===== src/rtl/writeback_arbiter.sv =====
// Write-side master for the register file. Merges ALU results and load
// results into a single registered write port, at most one write per cycle.
// ALU results win unless the load FIFO is full; loads drain in arrival order.
// Optional feature macro: WB_BYPASS_EN adds decode-side forwarding hit flags.
module writeback_arbiter #(
    parameter int unsigned DWIDTH = 32,
    parameter int unsigned DEPTH  = 4
) (
    input  logic                       clk,
    input  logic                       rst,
    input  logic                       alu_valid_i,
    input  logic [4:0]                 alu_rd_i,
    input  logic [DWIDTH-1:0]          alu_data_i,
    output logic                       alu_ready_o,
    input  logic                       ld_valid_i,
    input  logic [4:0]                 ld_rd_i,
    input  logic [DWIDTH-1:0]          ld_data_i,
    output logic                       ld_ready_o,
    output logic [4:0]                 rd_o,
    output logic [DWIDTH-1:0]          datawb_o,
    output logic                       regwren_o,
`ifdef WB_BYPASS_EN
    input  logic [4:0]                 rs1_i,
    input  logic [4:0]                 rs2_i,
    output logic                       fwd1_o,
    output logic                       fwd2_o,
`endif
    output logic [$clog2(DEPTH):0]     fifo_count_o
);

    localparam int unsigned PW = $clog2(DEPTH);
    localparam int unsigned CW = PW + 1;

    logic [PW-1:0]     wr_ptr_q, rd_ptr_q;
    logic [CW-1:0]     count_q, count_d;
    logic [4:0]        mem_rd_q   [DEPTH];
    logic [DWIDTH-1:0] mem_data_q [DEPTH];

    logic              full, empty;
    logic              push, pop, alu_issue, issue;
    logic [4:0]        issue_rd;
    logic [DWIDTH-1:0] issue_data;

    // Issue selection: a full FIFO preempts the ALU so loads cannot starve.
    always_comb begin
        full        = (count_q == CW'(DEPTH));
        empty       = (count_q == '0);
        ld_ready_o  = !full;
        alu_ready_o = !full;
        push        = ld_valid_i && !full;
        alu_issue   = alu_valid_i && !full;
        pop         = full || (!alu_valid_i && !empty);
        issue       = pop || alu_issue;
        issue_rd    = alu_rd_i;
        issue_data  = alu_data_i;
        if (pop) begin
            issue_rd   = mem_rd_q[rd_ptr_q];
            issue_data = mem_data_q[rd_ptr_q];
        end
        // Push is never allowed when full, so push and pop together keep count.
        count_d = count_q;
        if (push && !pop) begin
            count_d = count_q + CW'(1);
        end else if (pop && !push) begin
            count_d = count_q - CW'(1);
        end
        fifo_count_o = count_q;
    end

    // FIFO pointers, occupancy and the registered write port.
    always_ff @(posedge clk or posedge rst) begin
        if (rst) begin
            wr_ptr_q  <= '0;
            rd_ptr_q  <= '0;
            count_q   <= '0;
            rd_o      <= '0;
            datawb_o  <= '0;
            regwren_o <= 1'b0;
        end else begin
            count_q <= count_d;
            if (push) begin
                wr_ptr_q <= wr_ptr_q + PW'(1);
            end
            if (pop) begin
                rd_ptr_q <= rd_ptr_q + PW'(1);
            end
            // x0 writes are consumed but never enabled.
            regwren_o <= issue && (issue_rd != 5'd0);
            if (issue) begin
                rd_o     <= issue_rd;
                datawb_o <= issue_data;
            end
        end
    end

    // FIFO storage; contents are don't-care after reset so no reset is applied.
    always_ff @(posedge clk) begin
        if (push) begin
            mem_rd_q[wr_ptr_q]   <= ld_rd_i;
            mem_data_q[wr_ptr_q] <= ld_data_i;
        end
    end

`ifdef WB_BYPASS_EN
    // Read hits the write currently on the register-file port.
    always_comb begin
        fwd1_o = regwren_o && (rd_o == rs1_i) && (rs1_i != 5'd0);
        fwd2_o = regwren_o && (rd_o == rs2_i) && (rs2_i != 5'd0);
    end
`endif

endmodule


===== config.mk =====
export PLATFORM = asap7
export DESIGN_NAME = writeback_arbiter
export DESIGN_NICKNAME = d
export VERILOG_FILES = /design/src/rtl/writeback_arbiter.sv
export SDC_FILE = /design/constraint.sdc
export NUM_CORES = 1
export LEC_CHECK = 0
export ABC_AREA = 1
export BUFFER_PORTS_ARGS = -buffer_cell BUFx4_ASAP7_75t_R
export CAP_MARGIN = 10
export CORE_UTILIZATION = 32
export CORNER = BC
export DETAILED_ROUTE_END_ITERATION = 8
export GPL_TIMING_DRIVEN = 0
export PLACE_DENSITY = 0.58
export SLEW_MARGIN = 20
export SYNTH_ARGS = -nofsm -noshare
export SYNTH_HDL_FRONTEND = slang
export SYNTH_SLANG_ARGS = --single-unit

===== constraint.sdc =====
# times in ps, capacitances in fF
create_clock -name clk -period 190 [get_ports clk]
set_input_delay 0 -clock clk [delete_from_list [all_inputs] [get_ports clk]]
set_output_delay 0 -clock clk [all_outputs]
set_load 2 [all_outputs]

==> run summary, run 1 <==
Clock buffer depth - 2
Multi-input combinational cell area - 68.8 um2
Number of pins with negative max-slew slack in the final report - 0
Cells after Synth - 987
Most frequently used flop master after synthesis - DFFHQNx1_ASAP7_75t_R
Post-synthesis instance area - 134 um2
Worst r2r src - fifo_count_o[0]$_DFFE_PP0P_
Cell area power density - 54500 mW/mm2
Total routing usage reported by global routing - 0.0885
Maximum resistive drop on vdd - 0.0147 V
Mean routed wirelength per cell - 2.17 um
Fraction of layout instances using a drive strength above 1 - 0.568
Worst Hold Endpoint - mem_data_q[1][10]$_DFFE_PP_
Mapped Avg Cell Area - 0.135 um2
Clock tree root driver cell - BUFx4_ASAP7_75t_R
Ratio of final minimum period to clock period - 1.09
Final layout net count - 1608
Sort of element at the start of the critical path - register
# port buffers - 119
Vias per cell - 6.41
Die ar. - 503 um2
ANT nets after route - 0
Die boundary width - 22.4 um
Clock latency reported for the late side of the worst-skew pair - 66 ps
Type of the most critical hold path - input port to register
Share of Yosys cell area claimed by the top area cell type - 0.323
Sequential area share after synthesis - 0.451
Largest area contributor in the synthesized netlist - DFFHQNx1_ASAP7_75t_R
Cells on worst reg2reg path - 9
Standard-cell rows - 75
Residual DRC - 0
Cell variety after synth - 23
DP Wirelength - 2.34 mm
Failing checks - negative setup slack
Synthesis-stage register bit count - 193
Register area - 60.2 um2
Largest fanout on the critical path - 6
TritonCTS clock tree - done
Unrepaired setup endpoints after global routing - yes
Aggregate routed wire length - 3.68 mm
Async S/R FF share, synth - 0.233
Top area cells in the synthesized netlist - DFFHQNx1_ASAP7_75t_R, DFFASRHQNx1_ASAP7_75t_R, NAND2x1_ASAP7_75t_R
Diodes inserted - 0
Clock tree sinks - 193
Gr ovfl total - 0
Final-layout setup total negative slack - -1753 ps
Pin count of the biggest net entering global routing - 28
Crit end category - register
Inserted Clock Buffers - 17
Most numerous cell in the Yosys netlist - DFFHQNx1_ASAP7_75t_R
Final Skew - 4.84 ps
Number of global-route vias before repair - 10258
Number of maximum-capacitance constraint violations - 0
Post-layout worst setup margin - -16.3 ps
Crit path DAT - 262 ps
Final critical-path required period - 206 ps
Detailed-router iteration count before antenna repair - 6
Total of warnings raised by yosys - 1
CTS clock-pin slew for the worst setup and hold paths - 15 ps
Total count of hold-check failures in the final report - 0
Slew at the pin with the worst max-slew slack - 81.5 ps
RD Place Congestion - 0.549
Core region area - 412 um2
Fillcell total - 2059
Vias post-DR - 10854
Top-Level Pins - 121
Wire length of the first global-routing pass - 5.54 mm
Relative slew margins - 0.745
Register-to-register setup slack - -16 ps
Number of endpoints failing setup at the final stage - 179
List of most frequent post-synthesis cells - DFFHQNx1_ASAP7_75t_R, NAND2x1_ASAP7_75t_R, AO21x1_ASAP7_75t_R
Highest clock rate - 4850 MHz
Worst Path Required - 246 ps
Worst hold start - ld_data_i[10]
Final standard cell utilization of the core - 0.482
Depth of the worst hold-timing path - 6
Initial detailed-routing violation count - 171
Result of the run - finished with violations
Critical path type - register to register
Initial Utilization - 0.324
Level count of the clock H-tree - 4
Die H - 22.4 um
Leakage power of the design - 129 nW
Worst flop-to-flop path endpoint - mem_data_q[3][26]$_DFFE_PP_
Synth-to-Final Area Change - 48.8%
## logic make-up after synthesis
| kind of cell | Yosys count | share of synthesized area |
|---|---|---|
| AO/OA/AOI/OAI | 342 | 0.268 |
| buffers and inverters | 154 | 0.0809 |
| AND/OR/NAND/NOR | 292 | 0.194 |
| other | 1 | 0.000328 |
| XOR/XNOR | 5 | 0.00601 |
| flip-flops | 193 | 0.451 |
## flip-flops by register name (all words and copies together) (netlist names)
register,cells
rd_o,5
rd_ptr_q,2
datawb_o,32
mem_data_q,128
mem_rd_q,20
regwren_o,1
wr_ptr_q,2
fifo_count_o,3
## critical path, cell delays in order, from the launching register on
cell and delay (ps):
DFFASRHQNx1_ASAP7_75t_R 50, NAND2x2_ASAP7_75t_R 16, INVx2_ASAP7_75t_R 8, NAND2x2_ASAP7_75t_R 10
NAND2x2_ASAP7_75t_R 10, OR3x2_ASAP7_75t_R 33, BUFx12f_ASAP7_75t_R 18, BUFx12f_ASAP7_75t_R 17
NAND2x1_ASAP7_75t_R 9, OA21x2_ASAP7_75t_R 16
## timing repair
action	in CTS	in global routing
setup endpoints to repair	192	189
hold buffers	277	24
cloned	21	5
setup buffers	29	20
pin swaps	25	39
endpoints found under the hold margin	236	14
resized for setup	113	68
## how the worst max path moves through the flow
stage / start / end / slack [ps] / cells after the start
floorplan: fifo_count_o[1]$_DFFE_PP0P_ / mem_rd_q[3][3]$_DFFE_PP_ / -24 / 9
global placement: fifo_count_o[1]$_DFFE_PP0P_ / mem_data_q[3][26]$_DFFE_PP_ / -38 / 9
detailed placement: fifo_count_o[1]$_DFFE_PP0P_ / mem_data_q[3][26]$_DFFE_PP_ / -40 / 9
CTS: fifo_count_o[1]$_DFFE_PP0P_ / mem_data_q[0][26]$_DFFE_PP_ / -13 / 10
global route: fifo_count_o[1]$_DFFE_PP0P_ / mem_data_q[1][3]$_DFFE_PP_ / -22 / 11
finish: fifo_count_o[0]$_DFFE_PP0P_ / mem_data_q[3][26]$_DFFE_PP_ / -16 / 9
## final cells by class
cell class | instances | share of cell area
Multi-Input combinational cell | 640 | 0.346
Sequential cell | 193 | 0.303
Timing Repair Buffer | 489 | 0.228
Buffer | 62 | 0.0421
Clock buffer | 26 | 0.0273
Tap cell | 150 | 0.0220
Inverter | 82 | 0.0186
Tie cell | 45 | 0.00990
Clock inverter | 6 | 0.00323
## metrics by stage
stage	total power, mW	instances	area (um2)	worst slack (ps)	hold slack (ps)
2_1_floorplan	7.65	1031	140	-24.1	2.96
3_3_place_gp	8.49	1300	157	-38.4	22.6
3_5_place_dp	8.52	1301	157	-39.5	21.1
4_1_cts	10.6	1655	193	-12.5	-16.4
5_1_grt	11.2	1693	199	-21.8	0.0647
6_report	10.8	1693	199	-16.3	3.29
## report_power, final
group	switching [mW]	internal, mW
registers	0.621	2.90
clock network	0.610	0.823
logic	2.63	3.25
## layer usage
layer | wire, um | share of wire | vias up | GRT usage
M1 | - | - | 4270 | -
M2 | 1510 | 0.41 | 6080 | 0.204
M3 | 1900 | 0.52 | 434 | 0.189
M4 | 211 | 0.057 | 70 | 0.0195
M5 | 59 | 0.016 | 0 | 0.0152
M6 | 0 | 0 | 0 | 0
M7 | 0 | 0 | - | 0
## cell usage in the layout (no fill, tap or decap)
master / count
BUFx12f_ASAP7_75t_R: 35
OA22x2_ASAP7_75t_R: 31
NOR2x2_ASAP7_75t_R: 64
BUFx16f_ASAP7_75t_R: 1
AOI21x1_ASAP7_75t_R: 43
NAND2x2_ASAP7_75t_R: 45
INVx6_ASAP7_75t_R: 2
AND3x1_ASAP7_75t_R: 34
INVx1_ASAP7_75t_R: 76
DFFASRHQNx1_ASAP7_75t_R: 45
XOR2x2_ASAP7_75t_R: 5
AO21x1_ASAP7_75t_R: 119
NOR2x1_ASAP7_75t_R: 26
AND2x2_ASAP7_75t_R: 34
BUFx4f_ASAP7_75t_R: 6
INVx5_ASAP7_75t_R: 4
NAND3x2_ASAP7_75t_R: 1
BUFx6f_ASAP7_75t_R: 32
BUFx4_ASAP7_75t_R: 120
BUFx2_ASAP7_75t_R: 324
BUFx10_ASAP7_75t_R: 16
INVx3_ASAP7_75t_R: 2
BUFx3_ASAP7_75t_R: 38
NAND2x1_ASAP7_75t_R: 86
TIEHIx1_ASAP7_75t_R: 45
INVx2_ASAP7_75t_R: 4
OAI21x1_ASAP7_75t_R: 43
OA21x2_ASAP7_75t_R: 106
BUFx24_ASAP7_75t_R: 3
OR3x2_ASAP7_75t_R: 2
BUFx8_ASAP7_75t_R: 1
DFFHQNx1_ASAP7_75t_R: 148
OR4x1_ASAP7_75t_R: 1
BUFx12_ASAP7_75t_R: 1
No activity file was read; power rests on OpenSTA's default activity.
==> run 2: changes to the inputs <==
--- a/config.mk
+++ b/config.mk
@@ -12,7 +12,7 @@
 export CORNER = BC
 export DETAILED_ROUTE_END_ITERATION = 8
 export GPL_TIMING_DRIVEN = 0
-export PLACE_DENSITY = 0.58
+export PLACE_DENSITY = 0.56
 export SLEW_MARGIN = 20
 export SYNTH_ARGS = -nofsm -noshare
 export SYNTH_HDL_FRONTEND = slang
==> constraint.sdc (replaced) <==
# times in ps, capacitances in fF
create_clock -name clk -period 270 [get_ports clk]
set_input_delay 0 -clock clk [delete_from_list [all_inputs] [get_ports clk]]
set_output_delay 0 -clock clk [all_outputs]
set_load 2 [all_outputs]
==> run 2 against run 1 <==
Effect of this change: the run ends with negative hold slack unresolved; global-route usage fell by 0.52 points; sequential share of layout area rose by 2.6 points; worst setup slack improved by 27 ps; largest power group unchanged; fmax fell by 20%; sequential cell count did not move; non-clock buffer count fell by 17; clock power fell by 34%; first-iteration DRC count fell by 16%; combinational power fell by 37%; critical endpoint is now datawb_o[16]$_DFFE_PP0P_.
==> run summary, run 2 (synthesis gave the netlist of run 1 again) <==
Standard-cell rows - 75 (unchanged)
M2 track utilization from global routing - 0.194 (was 0.204)
ANT nets after route - 0 (unchanged)
Die boundary width - 22.4 um (unchanged)
Number of hold buffers added after cts - 270 (was 277)
Number of pins with negative max-slew slack in the final report - 0 (unchanged)
Global Route M3 Usage - 0.173 (was 0.189)
Final layout net count - 1590 (was 1608)
Level count of the clock H-tree - 4 (unchanged)
Detailed-router iteration count before antenna repair - 4 (was 6)
Top-Level Pins - 121 (unchanged)
Clock tree root driver cell - BUFx4_ASAP7_75t_R (unchanged)
Clock tree sinks - 193 (unchanged)
Relative slew margins - 0.774 (was 0.745)
Clock latency reported for the late side of the worst-skew pair - 66 ps (about the same)
Crit end category - register (unchanged)
Sort of element at the start of the critical path - register (unchanged)
Fillcell total - 2180 (was 2059)
Worst r2r src - fifo_count_o[1]$_DFFE_PP0P_ (was fifo_count_o[0]$_DFFE_PP0P_)
Vias per cell - 6.26 (was 6.41)
Synth-to-Final Area Change - 36.9% (was 48.8%)
Commonest cells after routing, fill and taps aside - BUFx2_ASAP7_75t_R, DFFHQNx1_ASAP7_75t_R, NAND2x1_ASAP7_75t_R (was BUFx2_ASAP7_75t_R, DFFHQNx1_ASAP7_75t_R, BUFx4_ASAP7_75t_R)
Worst hold start - alu_valid_i (was ld_data_i[10])
Final-layout setup total negative slack - 0 ps (was -1753 ps)
Cells on worst reg2reg path - 10 (was 9)
Critical path type - register to register (unchanged)
Slew at the pin with the worst max-slew slack - 72.5 ps (was 81.5 ps)
Aggregate routed wire length - 3.48 mm (was 3.68 mm)
Global routing usage on M4 - 0.0215 (was 0.0195)
Number of flip-flops under the largest register name - 128 (unchanged)
Diodes inserted - 0 (unchanged)
Number of endpoints failing setup at the final stage - 0 (was 179)
Worst Hold Endpoint - datawb_o[15]$_DFFE_PP0P_ (was mem_data_q[1][10]$_DFFE_PP_)
Post-layout worst setup margin - 10.6 ps (was -16.3 ps)
Final Skew - 5.31 ps (was 4.84 ps)
Type of the most critical hold path - input port to register (unchanged)
Unrepaired setup endpoints after global routing - no (was yes)
RD Place Congestion - 0.546 (was 0.549)
Cell area power density - 38300 mW/mm2 (was 54500 mW/mm2)
Depth of the worst hold-timing path - 6 (unchanged)
Number of resized instances in the post-cts repair step - 0 (was 113)
Top reg by flops - mem_data_q (unchanged)
Die H - 22.4 um (unchanged)
Register-to-register setup slack - 11 ps (was -16 ps)
Top flop regs - mem_data_q x128, datawb_o x32, mem_rd_q x20 (unchanged)
Inserted Clock Buffers - 17 (unchanged)
Pin count of the biggest net entering global routing - 28 (unchanged)
DP Wirelength - 2.35 mm (was 2.34 mm)
# port buffers - 119 (unchanged)
Mean routed wirelength per cell - 2.07 um (was 2.17 um)
TritonCTS clock tree - done (unchanged)
Highest clock rate - 3860 MHz (was 4850 MHz)
Leakage power of the design - 109 nW (was 129 nW)
Clock buffer depth - 2 (unchanged)
Residual DRC - 0 (unchanged)
Initial Utilization - 0.324 (unchanged)
Number of global-route vias before repair - 9904 (was 10258)
Core region area - 412 um2 (unchanged)
Die ar. - 503 um2 (unchanged)
Total routing usage reported by global routing - 0.0833 (was 0.0885)
Gr ovfl total - 0 (unchanged)
CTS clock-pin slew for the worst setup and hold paths - 15 ps (about the same)
Ratio of final minimum period to clock period - 0.961 (was 1.09)
Hold slack final - -1.17 ps (was 3.29 ps)
Total count of hold-check failures in the final report - 1 (was 0)
Final critical-path required period - 259 ps (was 206 ps)
Maximum resistive drop on vdd - 0.00813 V (was 0.0147 V)
Number of maximum-capacitance constraint violations - 0 (unchanged)
Minimum setup slack after placement - 39.6 ps (was -39.5 ps)
Result of the run - finished with violations (unchanged)
Largest fanout on the critical path - 10 (was 6)
Global routing's busiest layer - M2 (unchanged)
Fraction of layout instances using a drive strength above 1 - 0.492 (was 0.568)
Failing checks - negative hold slack (was negative setup slack)
Initial detailed-routing violation count - 143 (was 171)
Worst Path Required - 321 ps (was 246 ps)
Worst flop-to-flop path endpoint - datawb_o[16]$_DFFE_PP0P_ (was mem_data_q[3][26]$_DFFE_PP_)
Crit path DAT - 310 ps (was 262 ps)
Wire length of the first global-routing pass - 5.26 mm (was 5.54 mm)
Vias post-DR - 10490 (was 10854)
Post-CTS setup buffer count - 0 (was 29)
Most common cell after layout, fill and taps aside - BUFx2_ASAP7_75t_R (unchanged)
## run 2: area by class of cell
type | count | area [um2] | area share
plain buffers | 72 | 7.19 | 0.0393
well taps | 150 | 4.37 | 0.0239
tie cells | 45 | 1.97 | 0.0108
flip-flops and latches | 193 | 60.2 | 0.329
clock buffers | 24 | 4.78 | 0.0262
multi-input cells | 639 | 62.5 | 0.342
clock inverters | 8 | 0.758 | 0.00415
repair buffers | 462 | 37.4 | 0.205
inverters | 82 | 3.63 | 0.0199
## run 2: how the worst max path moves through the flow
stage | from | cells after the start | to
after floorplan | fifo_count_o[1]$_DFFE_PP0P_ | 9 | mem_rd_q[3][3]$_DFFE_PP_
after global placement | fifo_count_o[1]$_DFFE_PP0P_ | 9 | mem_data_q[3][26]$_DFFE_PP_
after detailed placement | fifo_count_o[1]$_DFFE_PP0P_ | 9 | mem_data_q[3][27]$_DFFE_PP_
after CTS | fifo_count_o[1]$_DFFE_PP0P_ | 9 | datawb_o[8]$_DFFE_PP0P_
after global routing | fifo_count_o[1]$_DFFE_PP0P_ | 10 | regwren_o$_DFF_PP0_
final | fifo_count_o[1]$_DFFE_PP0P_ | 10 | datawb_o[16]$_DFFE_PP0P_
## run 2: per-layer routing
| layer | vias up | wire [um] |
|---|---|---|
| M5 | 0 | 62 |
| M3 | 375 | 1740 |
| M1 | 4234 | - |
| M6 | 0 | 0 |
| M2 | 5806 | 1480 |
| M7 | - | 0 |
| M4 | 75 | 186 |
## run 2: where the power goes
group | leakage, nW | switching [mW] | internal, mW
Sequential | 27.2 | 0.341 | 2.04
Clock | 5.10 | 0.430 | 0.509
Combinational | 76.9 | 1.72 | 1.97
Total | 109 | 2.49 | 4.51
## run 2: per-stage QoR
stage / power, mW / instances / util / instance area [um2]
6_report: 7.00 / 1675 / 0.443 / 183
5_1_grt: 7.24 / 1675 / 0.443 / 183
4_1_cts: 6.95 / 1603 / 0.431 / 178
3_5_place_dp: 5.78 / 1301 / 0.369 / 152
3_3_place_gp: 5.77 / 1300 / 0.369 / 152
2_1_floorplan: 5.16 / 1031 / - / 135
## run 2: worst max-delay path, cell delays in order (launching register included)
cell and delay, ps:
DFFASRHQNx1_ASAP7_75t_R 58, NAND2x2_ASAP7_75t_R 20, NAND2x1_ASAP7_75t_R 21, NAND2x2_ASAP7_75t_R 27, BUFx2_ASAP7_75t_R 32, AND3x1_ASAP7_75t_R 24, BUFx2_ASAP7_75t_R 14, AOI21x1_ASAP7_75t_R 6
BUFx2_ASAP7_75t_R 16, OAI21x1_ASAP7_75t_R 5, BUFx2_ASAP7_75t_R 15
==> run 3: changes to the inputs <==
--- a/config.mk
+++ b/config.mk
@@ -10,6 +10,7 @@
 export CAP_MARGIN = 10
 export CORE_UTILIZATION = 32
 export CORNER = BC
+export CTS_BUF_LIST = BUFx4_ASAP7_75t_R
 export DETAILED_ROUTE_END_ITERATION = 8
 export GPL_TIMING_DRIVEN = 0
 export PLACE_DENSITY = 0.56
==> run 3 against run 2 <==
Effect of this change: the run now ends clean; clock power decreased by 36%; hold slack improved by 3.6 ps; via count grew 0.35%; final cell count fell by 0.30%; worst setup slack gained 0.79 ps; fmax up 0.31%; die area stayed put; sequential share of layout area grew 0.53 points; global-route usage barely moved; clock skew shrank 0.13 ps; power shrank 5.2%; critical path type unchanged; largest cell class unchanged; highest routed layer unchanged.
==> run summary, run 3 (synthesis gave the netlist of run 1 again) <==
Result of the run - complete, no violations (was finished with violations)
Top reg by flops - mem_data_q (unchanged)
Worst hold start - alu_valid_i (unchanged)
Largest fanout on the critical path - 10 (unchanged)
Sw power - 2.46 mW (was 2.49 mW)
Number of maximum-capacitance constraint violations - 0 (unchanged)
Clock buffer depth - 2 (unchanged)
Internal power component - 4.18 mW (was 4.51 mW)
Initial Utilization - 0.324 (unchanged)
RD Place Congestion - 0.546 (unchanged)
Cell area power density - 36900 mW/mm2 (was 38300 mW/mm2)
Clock latency reported for the late side of the worst-skew pair - 61 ps (was 66 ps)
Critical path type - register to register (unchanged)
Clock tree sinks - 193 (unchanged)
Crit path DAT - 305 ps (was 310 ps)
Level count of the clock H-tree - 4 (unchanged)
Vias post-DR - 10527 (was 10490)
Ratio of final minimum period to clock period - 0.958 (was 0.961)
Final Skew - 5.18 ps (was 5.31 ps)
Diodes inserted - 0 (unchanged)
Slew at the pin with the worst max-slew slack - 72.9 ps (was 72.5 ps)
Hold slack final - 2.43 ps (was -1.17 ps)
Post-CTS setup buffer count - 0 (unchanged)
# port buffers - 119 (unchanged)
Final layout net count - 1585 (was 1590)
Final-layout setup total negative slack - 0 ps (unchanged)
Switching part of the total - 0.371 (was 0.355)
Total routing usage reported by global routing - 0.0833 (about the same)
Gr ovfl total - 0 (unchanged)
Crit end category - register (unchanged)
Clock group share of total power - 0.090 (was 0.134)
Top-Level Pins - 121 (unchanged)
Top flop regs - mem_data_q x128, datawb_o x32, mem_rd_q x20 (unchanged)
Cells on worst reg2reg path - 10 (unchanged)
Inserted Clock Buffers - 17 (unchanged)
Initial detailed-routing violation count - 96 (was 143)
Worst r2r src - fifo_count_o[1]$_DFFE_PP0P_ (unchanged)
Mean routed wirelength per cell - 2.08 um (was 2.07 um)
Commonest cells after routing, fill and taps aside - BUFx2_ASAP7_75t_R, DFFHQNx1_ASAP7_75t_R, BUFx4_ASAP7_75t_R (was BUFx2_ASAP7_75t_R, DFFHQNx1_ASAP7_75t_R, NAND2x1_ASAP7_75t_R)
Sequential share of power - 0.357 (was 0.340)
Type of the most critical hold path - input port to register (unchanged)
Aggregate routed wire length - 3.47 mm (was 3.48 mm)
Sort of element at the start of the critical path - register (unchanged)
Fraction of layout instances using a drive strength above 1 - 0.491 (was 0.492)
Most common cell after layout, fill and taps aside - BUFx2_ASAP7_75t_R (unchanged)
Core region area - 412 um2 (unchanged)
Synth-to-Final Area Change - 34.7% (was 36.9%)
Number of flip-flops under the largest register name - 128 (unchanged)
Minimum setup slack after placement - 39.6 ps (unchanged)
ANT nets after route - 0 (unchanged)
Register-to-register setup slack - 11 ps (about the same)
Detailed-router iteration count before antenna repair - 4 (unchanged)
CTS clock-pin slew for the worst setup and hold paths - 24 ps (was 15 ps)
Post-layout worst setup margin - 11.4 ps (was 10.6 ps)
Number of endpoints failing setup at the final stage - 0 (unchanged)
Worst flop-to-flop path endpoint - rd_o[2]$_DFFE_PP0P_ (was datawb_o[16]$_DFFE_PP0P_)
Clock tree root driver cell - BUFx4_ASAP7_75t_R (unchanged)
Die ar. - 503 um2 (unchanged)
Relative slew margins - 0.772 (was 0.774)
Worst Hold Endpoint - datawb_o[15]$_DFFE_PP0P_ (unchanged)
Residual DRC - 0 (unchanged)
Highest clock rate - 3870 MHz (was 3860 MHz)
Wire length the detailed router placed on M2 - 1.47 mm (was 1.48 mm)
Maximum resistive drop on vdd - 0.00739 V (was 0.00813 V)
Unrepaired setup endpoints after global routing - no (unchanged)
Die H - 22.4 um (unchanged)
Part of the power in combinational logic - 0.553 (was 0.526)
Standard-cell rows - 75 (unchanged)
Number of global-route vias before repair - 9916 (was 9904)
Worst Path Required - 316 ps (was 321 ps)
Fillcell total - 2192 (was 2180)
Die boundary width - 22.4 um (unchanged)
Final critical-path required period - 259 ps (about the same)
Vias per cell - 6.30 (was 6.26)
Final standard cell utilization of the core - 0.436 (was 0.443)
Number of pins with negative max-slew slack in the final report - 0 (unchanged)
Pin count of the biggest net entering global routing - 28 (unchanged)
Total count of hold-check failures in the final report - 0 (was 1)
Highest metal layer with signal wires - M5 (unchanged)
Wire length of the first global-routing pass - 5.26 mm (about the same)
Routed M3 length - 1.75 mm (was 1.74 mm)
Leakage power of the design - 106 nW (was 109 nW)
Depth of the worst hold-timing path - 6 (unchanged)
Detailed-routed wire length on M4 - 194 um (was 186 um)
TritonCTS clock tree - done (unchanged)
DP Wirelength - 2.35 mm (unchanged)
run 3: changes by cell type in the layout (fill, tap and decap cells not counted), sizes merged:
| cell | change |
|---|---|
| BUF | -11 |
| INV | +6 |
run 3: per-layer routing:
layer	vias to the layer above	GRT usage
M1	4224	-
M2	5834	0.192
M3	396	0.175
M4	73	0.0218
M5	0	0.0143
M6	0	0
M7	-	0
run 3: how the worst max path moves through the flow:
| stage | startpoint | end | slack (ps) | depth (start not counted) |
|---|---|---|---|---|
| 3_5_place_dp | fifo_count_o[1]$_DFFE_PP0P_ | mem_data_q[3][27]$_DFFE_PP_ | 40 | 9 |
| 3_3_place_gp | fifo_count_o[1]$_DFFE_PP0P_ | mem_data_q[3][26]$_DFFE_PP_ | 41 | 9 |
| 5_1_grt | fifo_count_o[1]$_DFFE_PP0P_ | rd_o[2]$_DFFE_PP0P_ | 3 | 10 |
| 2_1_floorplan | fifo_count_o[1]$_DFFE_PP0P_ | mem_rd_q[3][3]$_DFFE_PP_ | 56 | 9 |
| 6_report | fifo_count_o[1]$_DFFE_PP0P_ | rd_o[2]$_DFFE_PP0P_ | 11 | 10 |
| 4_1_cts | fifo_count_o[1]$_DFFE_PP0P_ | datawb_o[9]$_DFFE_PP0P_ | 24 | 9 |
run 3: critical path: stages (launching register included):
cell                     delay, ps
DFFASRHQNx1_ASAP7_75t_R         61
NAND2x2_ASAP7_75t_R             20
NAND2x1_ASAP7_75t_R             21
NAND2x2_ASAP7_75t_R             27
BUFx2_ASAP7_75t_R               32
AND3x1_ASAP7_75t_R              23
BUFx2_ASAP7_75t_R               14
AOI21x1_ASAP7_75t_R              6
BUFx2_ASAP7_75t_R               18
OAI21x1_ASAP7_75t_R              6
BUFx2_ASAP7_75t_R               14
run 3: final cells by class:
cell class / count / area [um2] / share of cell area
well taps: 150 / 4.37 / 0.0243
clock inverters: 14 / 1.17 / 0.00648
inverters: 82 / 3.63 / 0.0202
flip-flops and latches: 193 / 60.2 / 0.335
clock buffers: 18 / 1.84 / 0.0102
multi-input cells: 639 / 62.5 / 0.347
repair buffers: 457 / 37.0 / 0.206
tie cells: 45 / 1.97 / 0.0109
plain buffers: 72 / 7.19 / 0.0400
run 3: power groups by stage:
stage | Combinational (mW) | Sequential [mW] | Clock [mW]
6_report | 3.67 | 2.37 | 0.598
5_1_grt | 3.84 | 2.40 | 0.631
4_1_cts | 3.62 | 2.37 | 0.605
3_5_place_dp | 3.37 | 2.41 | 0
3_3_place_gp | 3.36 | 2.41 | 0
2_1_floorplan | 2.77 | 2.39 | 0
run 3: stage by stage:
stage / area, um2 / cells / total power [mW]
detailed placement: 152 / 1301 / 5.78
CTS: 175 / 1603 / 6.60
finish: 180 / 1670 / 6.63
global route: 180 / 1670 / 6.87
floorplan: 135 / 1031 / 5.16
global placement: 152 / 1300 / 5.77
run 3: what timing repair did:
item                      4_1_cts  5_1_grt
hold buffers                  270       67
gates resized for setup         0        0
hold endpoints to repair      236       23
